--- config.mk ---
export PLATFORM = asap7
export DESIGN_NAME = ulpi_reg_write
export DESIGN_NICKNAME = d
export VERILOG_FILES = /design/src/rtl/ulpi_reg_write.sv
export SDC_FILE = /design/constraint.sdc
export NUM_CORES = 1
export LEC_CHECK = 0
export BUFFER_PORTS_ARGS = -buffer_cell BUFx2_ASAP7_75t_R
export CAP_MARGIN = 20
export CORE_AREA = 2 2 8.4 8.6
export CORNER = WC
export DETAILED_ROUTE_END_ITERATION = 10
export DIE_AREA = 0 0 10.4 10.6
export PLACE_DENSITY_LB_ADDON = 0.1
export SYNTH_ARGS = -nofsm -noshare
export SYNTH_HDL_FRONTEND = slang
export SYNTH_SLANG_ARGS = --single-unit
--- constraint.sdc ---
# times in ps, capacitances in fF
create_clock -name clk_ulpi_i -period 530 [get_ports clk_ulpi_i]
set_input_delay 53 -clock clk_ulpi_i [delete_from_list [all_inputs] [get_ports clk_ulpi_i]]
set_output_delay 53 -clock clk_ulpi_i [all_outputs]
set_load 2 [all_outputs]
--- src/rtl/ulpi_reg_write.sv ---
// ulpi_reg_write
// Link-side ULPI register write engine. A one-cycle request latches a 6-bit
// register address and an 8-bit value. The engine then waits until the link
// owns the bus, drives the immediate-address register-write TXCMD and then
// the data byte. It finishes the transfer with STP. If the PHY takes the bus
// back mid-transfer, the engine re-issues the write up to MAX_RETRY times and
// then gives up with an error pulse.
//
// Ports
//   clk_ulpi_i   60 MHz ULPI clock from the PHY
//   rst_i        synchronous active-high reset
//   prw_i        write request pulse, sampled only while busy_o=0
//   addr_i       register address, latched on an accepted request
//   reg_val_i    value to write, latched on an accepted request
//   busy_o       high from the cycle after an accepted request through the
//                done/err cycle
//   done_o       one-cycle pulse when the PHY has accepted the write
//   err_o        one-cycle pulse when retries are exhausted
//   dir_i        ULPI DIR (1 = PHY owns the bus)
//   nxt_i        ULPI NXT
//   data_o       link-driven ULPI data; the external tristate is enabled while DIR=0
//   stp_o        ULPI STP
//
// State table
//   IDLE     | no transfer; waiting for a request
//   WAIT_BUS | waiting for DIR low this cycle and the previous one (turnaround)
//   TXCMD    | driving the register-write TXCMD until NXT
//   DATA     | driving the register value until NXT
//   STOP     | one cycle of STP
//   FINISH   | done pulse, last busy cycle
module ulpi_reg_write #(
    parameter int MAX_RETRY = 3
) (
    input  logic       clk_ulpi_i,
    input  logic       rst_i,
    input  logic       prw_i,
    input  logic [5:0] addr_i,
    input  logic [7:0] reg_val_i,
    output logic       busy_o,
    output logic       done_o,
    output logic       err_o,
    input  logic       dir_i,
    input  logic       nxt_i,
    output logic [7:0] data_o,
    output logic       stp_o
);

    localparam int RW = (MAX_RETRY > 0) ? $clog2(MAX_RETRY + 1) : 1;

    typedef enum logic [2:0] {
        IDLE,
        WAIT_BUS,
        TXCMD,
        DATA,
        STOP,
        FINISH
    } state_t;

    state_t          state_q;
    logic [5:0]      addr_q;
    logic [7:0]      val_q;
    logic [RW-1:0]   retry_q;
    logic            dir_q;
    logic            busy_q;
    logic            done_q;
    logic            err_q;
    logic            stp_q;
    logic [7:0]      data_q;

    always_ff @(posedge clk_ulpi_i) begin
        if (rst_i) begin
            state_q <= IDLE;
            addr_q  <= '0;
            val_q   <= '0;
            retry_q <= '0;
            // Assume the PHY may own the bus out of reset, so a full
            // turnaround is seen before the first TXCMD.
            dir_q   <= 1'b1;
            busy_q  <= 1'b0;
            done_q  <= 1'b0;
            err_q   <= 1'b0;
            stp_q   <= 1'b0;
            data_q  <= 8'h00;
        end else begin
            dir_q  <= dir_i;
            done_q <= 1'b0;
            err_q  <= 1'b0;
            stp_q  <= 1'b0;

            case (state_q)
                IDLE: begin
                    data_q <= 8'h00;
                    // busy_q is still high in the err cycle, which is spent in
                    // IDLE, so a request there is ignored.
                    if (prw_i && !busy_q) begin
                        addr_q  <= addr_i;
                        val_q   <= reg_val_i;
                        retry_q <= '0;
                        busy_q  <= 1'b1;
                        state_q <= WAIT_BUS;
                    end else begin
                        busy_q <= 1'b0;
                    end
                end

                WAIT_BUS: begin
                    if (!dir_i && !dir_q) begin
                        data_q  <= {2'b10, addr_q};
                        state_q <= TXCMD;
                    end else begin
                        data_q <= 8'h00;
                    end
                end

                TXCMD, DATA: begin
                    // A PHY abort takes priority over NXT.
                    if (dir_i) begin
                        data_q <= 8'h00;
                        if (retry_q < RW'(MAX_RETRY)) begin
                            retry_q <= retry_q + 1'b1;
                            state_q <= WAIT_BUS;
                        end else begin
                            err_q   <= 1'b1;
                            state_q <= IDLE;
                        end
                    end else if (nxt_i) begin
                        if (state_q == TXCMD) begin
                            data_q  <= val_q;
                            state_q <= DATA;
                        end else begin
                            data_q  <= 8'h00;
                            stp_q   <= 1'b1;
                            state_q <= STOP;
                        end
                    end
                end

                STOP: begin
                    // The write has already been accepted, so DIR is ignored here.
                    data_q  <= 8'h00;
                    done_q  <= 1'b1;
                    state_q <= FINISH;
                end

                FINISH: begin
                    data_q  <= 8'h00;
                    busy_q  <= 1'b0;
                    state_q <= IDLE;
                end

                default: begin
                    data_q  <= 8'h00;
                    busy_q  <= 1'b0;
                    state_q <= IDLE;
                end
            endcase
        end
    end

    assign busy_o = busy_q;
    assign done_o = done_q;
    assign err_o  = err_q;
    assign stp_o  = stp_q;
    assign data_o = data_q;

endmodule

--- asap7_excerpts/config.mk ---
# From asap7/config.mk (excerpt)
# The design's config.mk overrides what is set with ?=.
export DONT_USE_CELLS          = *x1p*_ASAP7* *xp*_ASAP7*
export DONT_USE_CELLS          += SDF* ICG*
export IO_PLACER_H             ?= M4
export IO_PLACER_V             ?= M5
export PLACE_DENSITY ?= 0.60
export MIN_ROUTING_LAYER       ?= M2
export MIN_CLK_ROUTING_LAYER   ?= M4
export MAX_ROUTING_LAYER       ?= M7
--- asap7_excerpts/tech.lef ---
# From asap7/lef/asap7_tech_1x_201209.lef (excerpt)
LAYER M1
  TYPE ROUTING ;
  DIRECTION VERTICAL ;
  PITCH 0.036 ;
  WIDTH 0.018 ;
END M1
LAYER M2
  TYPE ROUTING ;
  DIRECTION HORIZONTAL ;
  WIDTH 0.018 ;
  PITCH 0.045 0.036 ;
END M2
LAYER M3
  TYPE ROUTING ;
  DIRECTION VERTICAL ;
  PITCH 0.036 ;
  WIDTH 0.018 ;
END M3
LAYER M4
  TYPE ROUTING ;
  DIRECTION HORIZONTAL ;
  PITCH 0.048 ;
  WIDTH 0.024 ;
END M4
LAYER M5
  TYPE ROUTING ;
  DIRECTION VERTICAL ;
  PITCH 0.048 ;
  WIDTH 0.024 ;
END M5
LAYER M6
  TYPE ROUTING ;
  DIRECTION HORIZONTAL ;
  PITCH 0.064 ;
  WIDTH 0.032 ;
END M6
LAYER M7
  TYPE ROUTING ;
  DIRECTION VERTICAL ;
  PITCH 0.064 ;
  WIDTH 0.032 ;
  TYPE ROUTING ;
  DIRECTION VERTICAL ;
END M7
# From asap7/lef/asap7sc7p5t_28_R_1x_220121a.lef (excerpt)
SITE asap7sc7p5t
  CLASS CORE ;
  SIZE 0.054 BY 0.270 ;
END asap7sc7p5t
--- asap7_excerpts/setRC.tcl ---
# From asap7/setRC.tcl (excerpt)
# Resistance in kohm and capacitance in fF, per um of wire. Final timing uses extracted values instead.
set_layer_rc -layer M2 -resistance 4.62311E-02 -capacitance 1.84542E-01
set_layer_rc -layer M3 -resistance 3.63251E-02 -capacitance 1.53955E-01
set_layer_rc -layer M4 -resistance 2.03083E-02 -capacitance 1.89434E-01
set_layer_rc -layer M5 -resistance 1.93005E-02 -capacitance 1.71593E-01
set_layer_rc -layer M6 -resistance 1.18619E-02 -capacitance 1.76146E-01
set_layer_rc -layer M7 -resistance 1.25311E-02 -capacitance 1.47030E-01
set_wire_rc -signal -resistance 3.23151E-02 -capacitance 1.73323E-01
set_wire_rc -clock -resistance 5.13971E-02 -capacitance 1.44549E-01
--- asap7_excerpts/cells.lib ---
/* Excerpt of the cell library that the flow read, with its values unchanged. Cells: for some kinds
   of gate, the type with the most total area after synthesis of the first run. Some cells of the
   worst setup path after layout of the first run are included. Some of that path's arcs have their
   delay table, with only the index points near the path's slews and loads. Where several tables fit
   an arc's edges, the slowest sets its delay; tables that set no delay on this path are left out.
   Further tables are examples, with their first few index points only. All files have the units and
   conditions of the first. Other cells, attributes and tables are omitted. */
/* asap7/lib/NLDM/asap7sc7p5t_INVBUF_RVT_SS_nldm_220122.lib.gz */
library (asap7sc7p5t_INVBUF_RVT_SS_nldm_211120) {
  delay_model : table_lookup;
  capacitive_load_unit (1,ff);
  leakage_power_unit : "1pW";
  time_unit : "1ps";
  voltage_unit : "1V";
  nom_temperature : 100;
  nom_voltage : 0.63;
  operating_conditions (PVT_0P63V_100C) {
    process : 1;
    temperature : 100;
    voltage : 0.63;
  }
  lu_table_template (delay_template_7x7_x1) {
    variable_1 : input_net_transition;
    variable_2 : total_output_net_capacitance;
  }
  cell (BUFx6f_ASAP7_75t_R) {
    area : 0.1458;
    leakage_power () {
      value : 5657.71;
    }
    pin (Y) {
      direction : output;
      function : "A";
    }
    pin (A) {
      direction : input;
      capacitance : 1.11924;
      rise_capacitance : 1.11924;
      fall_capacitance : 1.11802;
    }
  }
  cell (INVx3_ASAP7_75t_R) {
    area : 0.0729;
    pin (Y) {
      direction : output;
      function : "!A";
      timing () {
        related_pin : "A";
        timing_sense : negative_unate;
        timing_type : combinational;
        cell_fall (delay_template_7x7_x1) {
          index_1 ("40, 80, 160, 320");
          index_2 ("2.88, 5.76");
          values ( \
            "19.5175, 26.2252", \
            "26.2912, 36.0137", \
            "35.6306, 49.2485", \
            "48.1267, 66.9776" \
          );
        }
      }
    }
    pin (A) {
      direction : input;
      capacitance : 1.64217;
      rise_capacitance : 1.64217;
      fall_capacitance : 1.6398;
    }
  }
}
/* asap7/lib/NLDM/asap7sc7p5t_OA_RVT_SS_nldm_211120.lib.gz */
library (asap7sc7p5t_OA_RVT_SS_nldm_211120) {
  lu_table_template (delay_template_7x7_x1) {
    variable_1 : input_net_transition;
    variable_2 : total_output_net_capacitance;
  }
  cell (OA211x2_ASAP7_75t_R) {
    area : 0.11664;
    leakage_power () {
      value : 2244.72;
    }
    pin (Y) {
      direction : output;
      function : "(A1 * B * C) + (A2 * B * C)";
      timing () {
        related_pin : "C";
        timing_sense : positive_unate;
        timing_type : combinational;
        when : "(A1 * A2 * B)";
        cell_fall (delay_template_7x7_x1) {
          index_1 ("80, 160");
          index_2 ("1.44, 2.88, 5.76");
          values ( \
            "82.7357, 88.9136, 98.7675", \
            "109.168, 115.834, 126.065" \
          );
        }
      }
    }
    pin (A1) {
      direction : input;
      capacitance : 0.452518;
      rise_capacitance : 0.450054;
      fall_capacitance : 0.452518;
    }
    pin (A2) {
      direction : input;
      capacitance : 0.481403;
      rise_capacitance : 0.481403;
      fall_capacitance : 0.480953;
    }
    pin (B) {
      direction : input;
      capacitance : 0.364942;
      rise_capacitance : 0.364942;
      fall_capacitance : 0.359935;
    }
    pin (C) {
      direction : input;
      capacitance : 0.375156;
      rise_capacitance : 0.375156;
      fall_capacitance : 0.368269;
    }
  }
}
/* asap7/lib/NLDM/asap7sc7p5t_SEQ_RVT_SS_nldm_220123.lib */
library (asap7sc7p5t_SEQ_RVT_SS_nldm_220123) {
  lu_table_template (delay_template_7x7) {
    variable_1 : input_net_transition;
    variable_2 : total_output_net_capacitance;
  }
  power_lut_template (passive_power_template_7x1) {
    variable_1 : input_transition_time;
  }
  cell (DFFHQNx1_ASAP7_75t_R) {
    area : 0.2916;
    leakage_power () {
      value : 3148.24;
    }
    pin (QN) {
      direction : output;
      function : "IQN";
      timing () {
        related_pin : "CLK";
        timing_sense : non_unate;
        timing_type : rising_edge;
        cell_rise (delay_template_7x7) {
          index_1 ("40, 80");
          index_2 ("5.76, 11.52, 23.04");
          values ( \
            "122.435, 160.434, 234.392", \
            "132.8, 170.79, 244.732" \
          );
        }
      }
    }
    pin (CLK) {
      direction : input;
      capacitance : 0.446638;
      rise_capacitance : 0.446567;
      fall_capacitance : 0.446638;
      internal_power () {
        when : "(!D * !QN)";
        fall_power (passive_power_template_7x1) {
          index_1 ("5, 10");
          values ( \
            "0.451302, 0.449199" \
          );
        }
      }
    }
    pin (D) {
      direction : input;
      capacitance : 0.524726;
      rise_capacitance : 0.524726;
      fall_capacitance : 0.518657;
    }
    ff (IQN,IQNN) {
      clocked_on : "CLK";
      next_state : "!D";
    }
  }
}
/* asap7/lib/NLDM/asap7sc7p5t_SIMPLE_RVT_SS_nldm_211120.lib.gz */
library (asap7sc7p5t_SIMPLE_RVT_SS_nldm_211120) {
  lu_table_template (delay_template_7x7_x1) {
    variable_1 : input_net_transition;
    variable_2 : total_output_net_capacitance;
  }
  cell (NOR2x1_ASAP7_75t_R) {
    area : 0.08748;
    pin (Y) {
      direction : output;
      function : "(!A * !B)";
      timing () {
        related_pin : "A";
        timing_sense : negative_unate;
        timing_type : combinational;
        cell_rise (delay_template_7x7_x1) {
          index_1 ("10, 20, 40, 80");
          index_2 ("0.72, 1.44");
          values ( \
            "15.5768, 20.2614", \
            "18.4022, 23.1218", \
            "22.2957, 27.9085", \
            "26.8562, 33.9783" \
          );
        }
      }
    }
    pin (A) {
      direction : input;
      capacitance : 0.940205;
      rise_capacitance : 0.913092;
      fall_capacitance : 0.940205;
    }
    pin (B) {
      direction : input;
      capacitance : 0.955654;
      rise_capacitance : 0.955654;
      fall_capacitance : 0.953931;
    }
  }
  cell (OR4x1_ASAP7_75t_R) {
    area : 0.10206;
    pin (Y) {
      direction : output;
      function : "(A) + (B) + (C) + (D)";
      timing () {
        related_pin : "A";
        timing_sense : positive_unate;
        timing_type : combinational;
        cell_fall (delay_template_7x7_x1) {
          index_1 ("40, 80");
          index_2 ("2.88, 5.76, 11.52");
          values ( \
            "73.6193, 90.342, 119.919", \
            "83.9587, 100.724, 130.36" \
          );
        }
      }
    }
    pin (A) {
      direction : input;
      capacitance : 0.553988;
      rise_capacitance : 0.553988;
      fall_capacitance : 0.55117;
    }
    pin (B) {
      direction : input;
      capacitance : 0.50988;
      rise_capacitance : 0.503481;
      fall_capacitance : 0.50988;
    }
    pin (C) {
      direction : input;
      capacitance : 0.505853;
      rise_capacitance : 0.497947;
      fall_capacitance : 0.505853;
    }
    pin (D) {
      direction : input;
      capacitance : 0.524946;
      rise_capacitance : 0.515291;
      fall_capacitance : 0.524946;
    }
  }
}
Cells and area after synthesis of the first run, for the excerpt's cell types:

Instances and area
* DFFHQNx1: count 32, area 9.331 um2
* BUFx6f: count 18, area 2.624 um2
* OA211x2: count 17, area 1.983 um2
* OR4x1: count 6, area 0.612 um2
* NOR2x1: count 2, area 0.175 um2
* INVx3: count 1, area 0.073 um2
* types not in the excerpt (22): count 83, area 8.413 um2
* total: count 159, area 23.211 um2

Slew, load and delay along the final worst setup path of the first run:

Loads are pin plus wire capacitance. Wire resistance can move a delay away from a plain table lookup.

* kind: register to register
* clock arrival at the launching flip-flop: 76.1 ps

Arcs
* DFFHQNx1: timing arc CLK->QN, edge in and out rise->rise, input wire delay 0.0 ps, input transition 49.3 ps, fanout 9, load capacitance 8.55 fF, cell delay 142.8 ps, output arrival 219.0 ps
* INVx3: timing arc A->Y, edge in and out rise->fall, input wire delay 0.8 ps, input transition 140.3 ps, fanout 7, load capacitance 4.85 fF, cell delay 41.8 ps, output arrival 261.5 ps
* OR4x1: timing arc A->Y, edge in and out fall->fall, input wire delay 0.2 ps, input transition 49.5 ps, fanout 10, load capacitance 7.20 fF, cell delay 99.9 ps, output arrival 361.6 ps
* OA211x2: timing arc C->Y, edge in and out fall->fall, input wire delay 0.3 ps, input transition 90.6 ps, fanout 1, load capacitance 1.12 fF, cell delay 84.8 ps, output arrival 446.7 ps
* NOR2x1: timing arc A->Y, edge in and out fall->rise, input wire delay 0.1 ps, input transition 23.3 ps, fanout 1, load capacitance 0.58 fF, cell delay 18.1 ps, output arrival 464.9 ps

* data arrival time: 464.9 ps
* data required time: 583.8 ps
* setup slack: 118.9 ps

==> results of run 1 <==
flip-flops by register name, indices dropped and copies added (netlist names), 2 cells and up:
| name | cells |
|---|---|
| data_o | 8 |
| val_q | 8 |
| addr_q | 6 |
| state_q | 3 |
| retry_q | 2 |
cell families (layout without fill, tap and decap cells):
family,count (synthesis),after routing
DFF,32,32
buffers and inverters,46,61
AOI/OAI and AO/OA,40,40
and+or+nand+nor,41,41
per-layer routing:
layer,part of all wire [%],GRT usage (%),wire (um),vias up
M7,0,0,0,-
M4,11,2.56,42,17
M1,-,-,-,575
M2,43,10.1,168,700
M6,0,0,0,0
M5,5.6,2.08,22,0
M3,41,6.70,160,83
synthesized netlist by cell type:
cell | instances | area (um2)
AOI211x1 | 9 | 1.57
OA222x2 | 6 | 1.05
AND2x2 | 1 | 0.0875
DFFHQNx1 | 32 | 9.33
AND5x1 | 1 | 0.117
AND4x1 | 2 | 0.204
NAND2x2 | 1 | 0.146
OA22x2 | 1 | 0.146
AOI221x1 | 1 | 0.204
INVx3 | 1 | 0.0729
AND3x1 | 1 | 0.0875
AOI21x1 | 1 | 0.117
BUFx3 | 2 | 0.175
BUFx12f | 1 | 0.262
BUFx6f | 18 | 2.62
AND4x2 | 1 | 0.117
BUFx2 | 3 | 0.219
OR3x1 | 5 | 0.437
NAND3x1 | 1 | 0.160
NOR3x1 | 1 | 0.160
OA31x2 | 1 | 0.219
NAND2x1 | 18 | 1.57
OR2x2 | 1 | 0.0875
INVx1 | 21 | 0.919
AO21x1 | 4 | 0.350
OA211x2 | 17 | 1.98
NOR2x1 | 2 | 0.175
OR4x1 | 6 | 0.612
placed cells by master (no fill, tap or decap), drive strengths merged:
master	instances
OA222	6
AND5	1
OR2	1
AOI211	9
AOI21	1
DFFHQN	32
AND4	3
AND2	1
OR3	5
AND3	1
OA31	1
NAND2	19
INV	23
NOR2	2
NOR3	1
OA211	17
AO21	4
OA22	1
NAND3	1
AOI221	1
BUF	38
OR4	6
critical path: stages (launching register included):
cell	delay [ps]
DFFHQNx1	143
INVx3	42
OR4x1	100
OA211x2	85
NOR2x1	18
power groups by stage:
stage               Sequential (mW)  Clock, mW  Combinational (mW)
global placement             0.0722          0              0.0274
floorplan                    0.0703          0              0.0377
detailed placement           0.0720          0              0.0279
finish                       0.0697     0.0321              0.0280
CTS                          0.0697     0.0327              0.0280
global route                 0.0700     0.0344              0.0295
cell type report:
type	instances	area, um2
well taps	46	1.34
repair buffers	31	2.26
clock inverters	1	0.0729
multi-input cells	81	9.61
inverters	22	0.991
flip-flops and latches	32	9.33
clock buffers	7	0.598
fillers	214	15.0
through the flow:
step	instances	utilization, %
after floorplan	159	-
after global placement	212	60.0
after detailed placement	212	60.0
after CTS	220	61.7
after global routing	220	61.7
final	220	61.7
worst min path at each step:
stage / endpoint / slack (ps)
detailed placement: data_o[7] / 86
finish: val_q[7] / 18
global route: val_q[7] / 14
CTS: err_o / 18
global placement: data_o[1] / 85
floorplan: done_o / 64
==> results.md, run 1 <==
- Setup TNS Final: 0 ps
- Rows: 23
- Placed cell areas: 23.5 um2
- Die Width: ~10 um
- Clock power frac: around a quarter
- Worst Hold Class: input pin to flip-flop
- Initial DRC count: between 40 and 50
- Avg Cell Area, Syn: between 0.1 and 0.15 um2
- Starting density of the core: between 50% and 60%
- Leak: around 260 nW
- Worst skew pair latency: ~76 ps
- Critical setup path kind: flip-flop to flip-flop
- Slew @ Worst Pin: between 150 and 200 ps
- Compound-gate portion of the synthesized area: ~24%
- Status: complete, no violations
- Final hold vios: 0
- Top-level I/O count: 31
- Switch share: 28.8%
- Combinational share of power: 21.6%
- CTS Buf Count: 5
- Post-cts gate resize count: 0
- Global-route wire length before repair: just over 600 um
- Crit. Startpoint: state_q[2]
- Fmax: 2430 MHz
- Seq/Total Area, Yosys: ~40%
- Yosys reg bits: 32
- Share of cells above drive strength 1: between 30% and 40%
- PnR worst setup slack: approximately 120 ps
- Die H: 10.6 um
- Post-DP HPWL: ~300 um
- RSZ-0062 raised after global routing: false
- Mapped Area: 23.2 um2
- Main combinational cell family by area after synthesis: compound AO/OA/AOI/OAI gates
- Flop pwr share: ~54%
- Core Box Area: 39.2 um2
- Synth Warn #: 1
- Pre-CTS setup slack: 133 ps
- WHS Path Cells: 2
- Pwr dens: about 5400 mW/mm2
- Net Count, Synth: roughly 180
- Vias in the first global route: between 1000 and 1500
- Final worst path period need: around 410 ps
- Gp weighted congestion: around 0.5
- Total GRT Usage: ~4.3%
- Antenna-violating nets left: 0
- Arr. time, crit path: 465 ps
- Setup violations, final: 0
- TritonCTS clock tree: built
- Deepest clock path buffer count: 2
- Unique cell type count in the Yosys netlist: 28
- End point of the critical path: state_q[1]
- Slew Viols, Final: 0
- R2r setup slk: about 120 ps
- P_int: around 0.092 mW
- Worst Reg-to-Reg Cells: 4
- IO Port Bufs: 30
- Worst-path clk slew: 49 ps
- DRT Wirelength: ~400 um
- Hold WS: between 15 and 20 ps
- Clock sink count: 32
- Post-CTS setup buffers: 0
- Synthesized-area fraction occupied by adder cells: 0%
- RR Startpoint: state_q[2]
- Worst slew margin: 39.5%
- Worst VDD drop: between 1.5 and 2 mV
- Gate Count Post-Synth: roughly 160
- Critical path startpoint category: flip-flop
- GRT overflow: 0
- Hold-fix buffers, CTS: 0
- Die area: about 110 um2
- Simple-gate area share of the yosys netlist: between 10% and 20%
- Worst Setup End Kind: flip-flop
- Area growth syn-to-layout: 4.27%
- CTS root buf: BUFx2
- NumNets Final: 192
- Setup Skew: slightly above 9 ps
- Min-delay src: reg_val_i[7]
- Fin area: approximately 24 um2
- H-tree levels: 2
- R2r endpoint: state_q[1]
- Switching pwr: 0.0374 mW
- Vias/cell: about 6.3
- Antenna Cells: 0
- Vias: 1375
- Drc violations: 0
- XOR/XNOR share of the synthesized area: 0%
- Largest net degree at the start of global routing: 29
- Number of max-cap violations: 0
- Period utilization: a little under 80%
- Crit path max fanout: 10
- Drt pass-1 iters: 3
- DR WL/cell: roughly 1.8 um
- Final Total Pwr: around 0.13 mW
- Critical Path RT: roughly 580 ps
Power figures use the tool's default switching activity.
==> run 2: changes to the inputs <==
--- a/config.mk
+++ b/config.mk
@@ -5,12 +5,13 @@
 export SDC_FILE = /design/constraint.sdc
 export NUM_CORES = 1
 export LEC_CHECK = 0
+export ABC_AREA = 1
 export BUFFER_PORTS_ARGS = -buffer_cell BUFx2_ASAP7_75t_R
 export CAP_MARGIN = 20
-export CORE_AREA = 2 2 8.4 8.6
+export CORE_AREA = 2 2 9 9.2
 export CORNER = WC
 export DETAILED_ROUTE_END_ITERATION = 10
-export DIE_AREA = 0 0 10.4 10.6
+export DIE_AREA = 0 0 11 11.2
 export PLACE_DENSITY_LB_ADDON = 0.1
 export SYNTH_ARGS = -nofsm -noshare
 export SYNTH_HDL_FRONTEND = slang
==> constraint.sdc (replaced) <==
# times in ps, capacitances in fF
create_clock -name clk_ulpi_i -period 370 [get_ports clk_ulpi_i]
set_input_delay 37 -clock clk_ulpi_i [delete_from_list [all_inputs] [get_ports clk_ulpi_i]]
set_output_delay 37 -clock clk_ulpi_i [all_outputs]
set_load 2 [all_outputs]
==> run 2 against run 1 <==
Net effect: fmax is 17% higher; power is 130% higher; global-route usage is 0.38 points higher.
==> results.md, run 2 <==
- Status: complete, no violations
- Cell family with most CP delay: flip-flops
- Synth Warn #: 1
- Worst VDD drop: ~1.9 mV
- Hold WS: ~2.3 ps
- Vias/cell: 5.72
- Worst Hold Class: input pin to flip-flop
- Setup TNS Final: 0 ps
- Post-DP HPWL: 337 um
- Critical path startpoint category: flip-flop
- Worst Setup End Kind: flip-flop
- Core Box Area: 48.5 um2
- Initial DRC count: 22
- Asr flop ratio synth: 0%
- Number of max-cap violations: 0
- IO Port Bufs: 30
- Largest net degree at the start of global routing: 22
- Period utilization: a little over nine tenths
- Slowest cell on the critical path: DFFHQNx2
- Unique cell type count in the Yosys netlist: 29
- Yosys reg bits: 32
- Leading area contributor after synthesis: DFFHQNx1
- Setup violations, final: 0
- Deepest clock path buffer count: 2
- Fillcell total: about 260
- Main flop type after synthesis: DFFHQNx1
- H-tree levels: 2
- TritonCTS clock tree: built
- Net Count, Synth: around 190
- Setup Skew: around 7.4 ps
- Post-Layout Cell Count: 275
- Gp weighted congestion: approximately 0.51
- Slew Viols, Final: 0
- Final worst path period need: approximately 350 ps
- Top-count cell post-synth: AOI21x1
- Crit path buf inv count: 1
- Die H: ~11 um
- Worst slew margin: about two fifths
- Gate Count Post-Synth: 173
- Arr. time, crit path: just over 400 ps
- Commonest cells after routing, fill and taps aside: BUFx2, AOI21x1, DFFHQNx1, INVx1, OAI21x1
- Global-route wire length before repair: ~760 um
- Clock sink count: 32
- Worst-path cell chain: NAND2x2 > OR3x1 > BUFx5 > OAI21x1 > AOI21x1
- Die area: 123 um2
- NumNets Final: roughly 240
- Share of cells above drive strength 1: approximately 34%
- Seq/Total Area, Yosys: roughly two fifths
- Worst skew pair latency: around 76 ps
- Starting density of the core: ~48%
- Drt pass-1 iters: 2
- Fmax: roughly 2800 MHz
- Leak: ~320 nW
- Synth top cells by count: AOI21x1, DFFHQNx1, INVx1, OAI21x1, NAND2x1
- Slew @ Worst Pin: 193 ps
- Drc violations: 0
- Avg Cell Area, Syn: roughly 0.13 um2
- Rows: 26
- GRT overflow: 0
- Critical Path RT: between 400 and 500 ps
- Cells taking the most area after synthesis: DFFHQNx1, AOI21x1, OAI21x1
- DRT Wirelength: between 400 and 500 um
- Dpl cells: around 250
- Vias: roughly 1600
- Final hold vios: 0
- Antenna Cells: 0
- Area growth syn-to-layout: 21.2%
- CTS root buf: BUFx2
- Crit path max fanout: 14
- DR WL/cell: around 1.6 um
- Area share of the largest cell type after synthesis: 40.0%
- Mapped Area: between 20 and 25 um2
- Sequential Area: 9.35 um2
- Top-level I/O count: 31
- Antenna-violating nets left: 0
- CTS Buf Count: 5
- Pwr dens: around 10000 mW/mm2
- Critical setup path kind: flip-flop to flip-flop
- Total GRT Usage: under 10%
- Vias in the first global route: approximately 1600
- RSZ-0062 raised after global routing: false
- Most common cell after layout, fill and taps aside: BUFx2
- Max incr delay on CP: 128 ps
- Worst-path clk slew: about 47 ps
- Die Width: roughly 11 um
- Area of the multi-input gates: 11.5 um2
[run 2: repair_timing]
item                                    in CTS  in global routing
endpoints found under the hold margin       15                  0
hold buffers                                15                  0
setup buffers                                0                  1
gates resized for setup                      0                  1
endpoints found under the setup margin       0                  8
[run 2: final cells by class]
cell class | count | area share (%)
Multi-Input combinational cell | 105 | 40.7
Sequential cell | 32 | 33.1
Timing Repair Buffer | 52 | 14.1
Tap cell | 52 | 5.36
Inverter | 26 | 4.54
Clock buffer | 8 | 2.22
[run 2: cells by family (layout without fill, tap and decap cells)]
| logic type | count (synthesis) | count (layout) | synth area share [%] |
|---|---|---|---|
| flip-flops | 32 | 32 | 40.0 |
| buffers and inverters | 36 | 86 | 10.6 |
| AO/OA/AOI/OAI | 59 | 59 | 28.4 |
| AND/OR/NAND/NOR | 46 | 46 | 20.9 |
[run 2: worst paths after layout]
kind               from         to  slack [ps]  cells past startpoint
min               rst_i     busy_o           2                      2
min reg2reg   addr_q[4]  addr_q[4]          77                      1
max          state_q[2]  addr_q[2]          18                      5
max reg2reg  state_q[2]  addr_q[2]          18                      5
[run 2: per-layer routing]
| layer | share of wire [%] | routed length [um] | global-route usage (%) |
|---|---|---|---|
| M2 | 40 | 173 | 9.81 |
| M3 | 48 | 206 | 9.08 |
| M7 | 0 | 0 | 0 |
| M5 | 4.2 | 18 | 2.13 |
| M4 | 7.2 | 31 | 1.84 |
| M6 | 0 | 0 | 0 |
[run 2: report_power, final]
group | internal [mW] | total (mW) | switching, mW
clock network | 0.0186 | 0.0445 | 0.0259
logic | 0.0486 | 0.125 | 0.0760
registers | 0.112 | 0.125 | 0.0128
total | 0.180 | 0.295 | 0.115
[run 2: per-stage QoR]
stage | cell area (um2) | utilization (%) | total power [mW] | worst slack [ps]
global placement | 26.4 | 54.4 | 0.248 | 20.6
finish | 28.3 | 58.3 | 0.295 | 18.5
floorplan | 23.3 | - | 0.232 | 18.6
global route | 28.3 | 58.3 | 0.307 | 7.62
detailed placement | 26.4 | 54.4 | 0.250 | 14.0
CTS | 28.1 | 57.9 | 0.294 | 6.58
[run 2: worst register-to-register path, stage delays in order, from the launching register on]
cell	delay [ps]
DFFHQNx2	128
NAND2x2	49
OR3x1	42
BUFx5	55
OAI21x1	28
AOI21x1	25
==> run 3: changes to the inputs <==
--- a/config.mk
+++ b/config.mk
@@ -8,10 +8,10 @@
 export ABC_AREA = 1
 export BUFFER_PORTS_ARGS = -buffer_cell BUFx2_ASAP7_75t_R
 export CAP_MARGIN = 20
-export CORE_AREA = 2 2 9 9.2
+export CORE_AREA = 2 2 10.3 10.5
 export CORNER = WC
 export DETAILED_ROUTE_END_ITERATION = 10
-export DIE_AREA = 0 0 11 11.2
+export DIE_AREA = 0 0 12.3 12.5
 export PLACE_DENSITY_LB_ADDON = 0.1
 export SYNTH_ARGS = -nofsm -noshare
 export SYNTH_HDL_FRONTEND = slang
==> run 3 against run 2 <==
Net effect: critical path type unchanged; cell count up 4.0%; sequential power barely moved; fmax is 1.6% lower; clock power grew 13%.
==> results.md, run 3 (synthesized netlist as in run 2, its figures left out) <==
- Final hold vios: 0
- WHS Path Cells: 4
- Fmax: ~2800 MHz
- Leak: ~320 nW
- GRT overflow: 0
- Pwr dens: between 10000 and 15000 mW/mm2
- Commonest cells after routing, fill and taps aside: BUFx2, AOI21x1, DFFHQNx1, INVx1, OAI21x1
- WL M2: approximately 200 um
- WL M4: approximately 28 um
- IO Port Bufs: 30
- Vias: 1602
- Critical Path RT: roughly 430 ps
- Top-level I/O count: 31
- Status: complete, no violations
- Total GRT Usage: about 3.8%
- Final Total Pwr: 0.300 mW
- Die area: between 150 and 200 um2
- Crit path max fanout: 4
- Worst slew margin: 63.7%
- Slew @ Worst Pin: around 120 ps
- Die H: about 13 um
- Starting density of the core: 35.1%
- Dpl cells: ~260
- DRT Wirelength: ~450 um
- Antenna-violating nets left: 0
- DR WL/cell: ~1.6 um
- Pre-CTS setup slack: ~18 ps
- Gp weighted congestion: 0.542
- Most common cell after layout, fill and taps aside: BUFx2
- Worst Reg-to-Reg Cells: 6
- TritonCTS clock tree: built
- Arr. time, crit path: 417 ps
- CTS root buf: BUFx2
- Slew Viols, Final: 0
- Core Box Area: 66.5 um2
- Worst skew pair latency: ~76 ps
- M3 wire length: roughly 200 um
- H-tree levels: 2
- Post-cts gate resize count: 0
- Drc violations: 0
- Worst Hold Class: input pin to flip-flop
- Setup Skew: between 6 and 7 ps
- Rows: 30
- Global-route wire length before repair: around 740 um
- Number of max-cap violations: 0
- Period utilization: 96.6%
- Final worst path period need: between 300 and 400 ps
- Vias in the first global route: 1536
- Worst-path clk slew: between 40 and 50 ps
- Deepest clock path buffer count: 2
- Post-DP HPWL: roughly 350 um
- Vias/cell: 5.60
- Initial DRC count: 19
- Die Width: approximately 12 um
- Share of cells above drive strength 1: 34.1%
- CTS Buf Count: 5
- NumNets Final: 244
- Largest net degree at the start of global routing: 21
- Area growth syn-to-layout: 23.6%
- Layout Utilization: 43.4%
- RSZ-0062 raised after global routing: false
- Setup violations, final: 0
- Drt pass-1 iters: 2
- Antenna Cells: 0
- Worst Setup End Kind: flip-flop
- Setup TNS Final: 0 ps
- Clock sink count: 32
- PnR worst setup slack: ~13 ps
- Critical setup path kind: flip-flop to flip-flop
- Critical path startpoint category: flip-flop
- Worst VDD drop: 2.02 mV
- Post-Layout Cell Count: 286
[run 3: report_power, final]
group          internal (mW)  switching, mW  total (mW)  leakage (nW)
Combinational         0.0480         0.0755       0.124           226
Clock                 0.0226         0.0276      0.0502          11.0
Sequential             0.112         0.0135       0.126          85.9
Total                  0.183          0.117       0.300           323
[run 3: path summary, 6_finish.rpt]
| kind | from | to | slack, ps |
|---|---|---|---|
| max | state_q[2] | state_q[2] | 13 |
| min | addr_i[0] | addr_q[0] | 9 |
| min reg2reg | addr_q[2] | addr_q[2] | 77 |
| max reg2reg | state_q[2] | state_q[2] | 13 |
[run 3: critical path: stages, from the launching register on]
cell and delay [ps]:
DFFHQNx1 127, NAND2x2 55, NOR2x2 29, NAND2x1 32
NAND2x1 27, NOR2x1 28, AND3x1 42
[run 3: area by class of cell]
type                            instances  area (um2)
Fill cell                             383        37.7
Multi-Input combinational cell        105        11.5
Sequential cell                        32        9.33
Timing Repair Buffer                   55        4.23
Tap cell                               60        1.75
Inverter                               26        1.28
Clock buffer                            7       0.642
Clock inverter                          1      0.0729
[run 3: what timing repair did]
action / in CTS / in global routing
setup buffers: 0 / 1
hold buffers: 15 / 0
hold endpoints to repair: 15 / 0
setup endpoints to repair: 0 / 2
[run 3: stage by stage]
| step | instance area, um2 | hold slack [ps] |
|---|---|---|
| 6_report | 28.8 | 9.42 |
| 5_1_grt | 28.8 | 4.70 |
| 4_1_cts | 28.7 | 7.31 |
| 3_5_place_dp | 26.9 | 72.5 |
| 3_3_place_gp | 26.9 | 72.7 |
| 2_1_floorplan | 23.3 | 42.3 |
[run 3: per-layer routing]
metal | global-route usage, % | vias to the layer above | part of all wire (%)
M5 | 1.57 | 0 | 4.7
M3 | 6.68 | 51 | 44
M6 | 0 | 0 | 0
M4 | 1.82 | 18 | 6.3
M1 | - | 674 | -
M7 | 0 | - | 0
M2 | 8.42 | 859 | 45
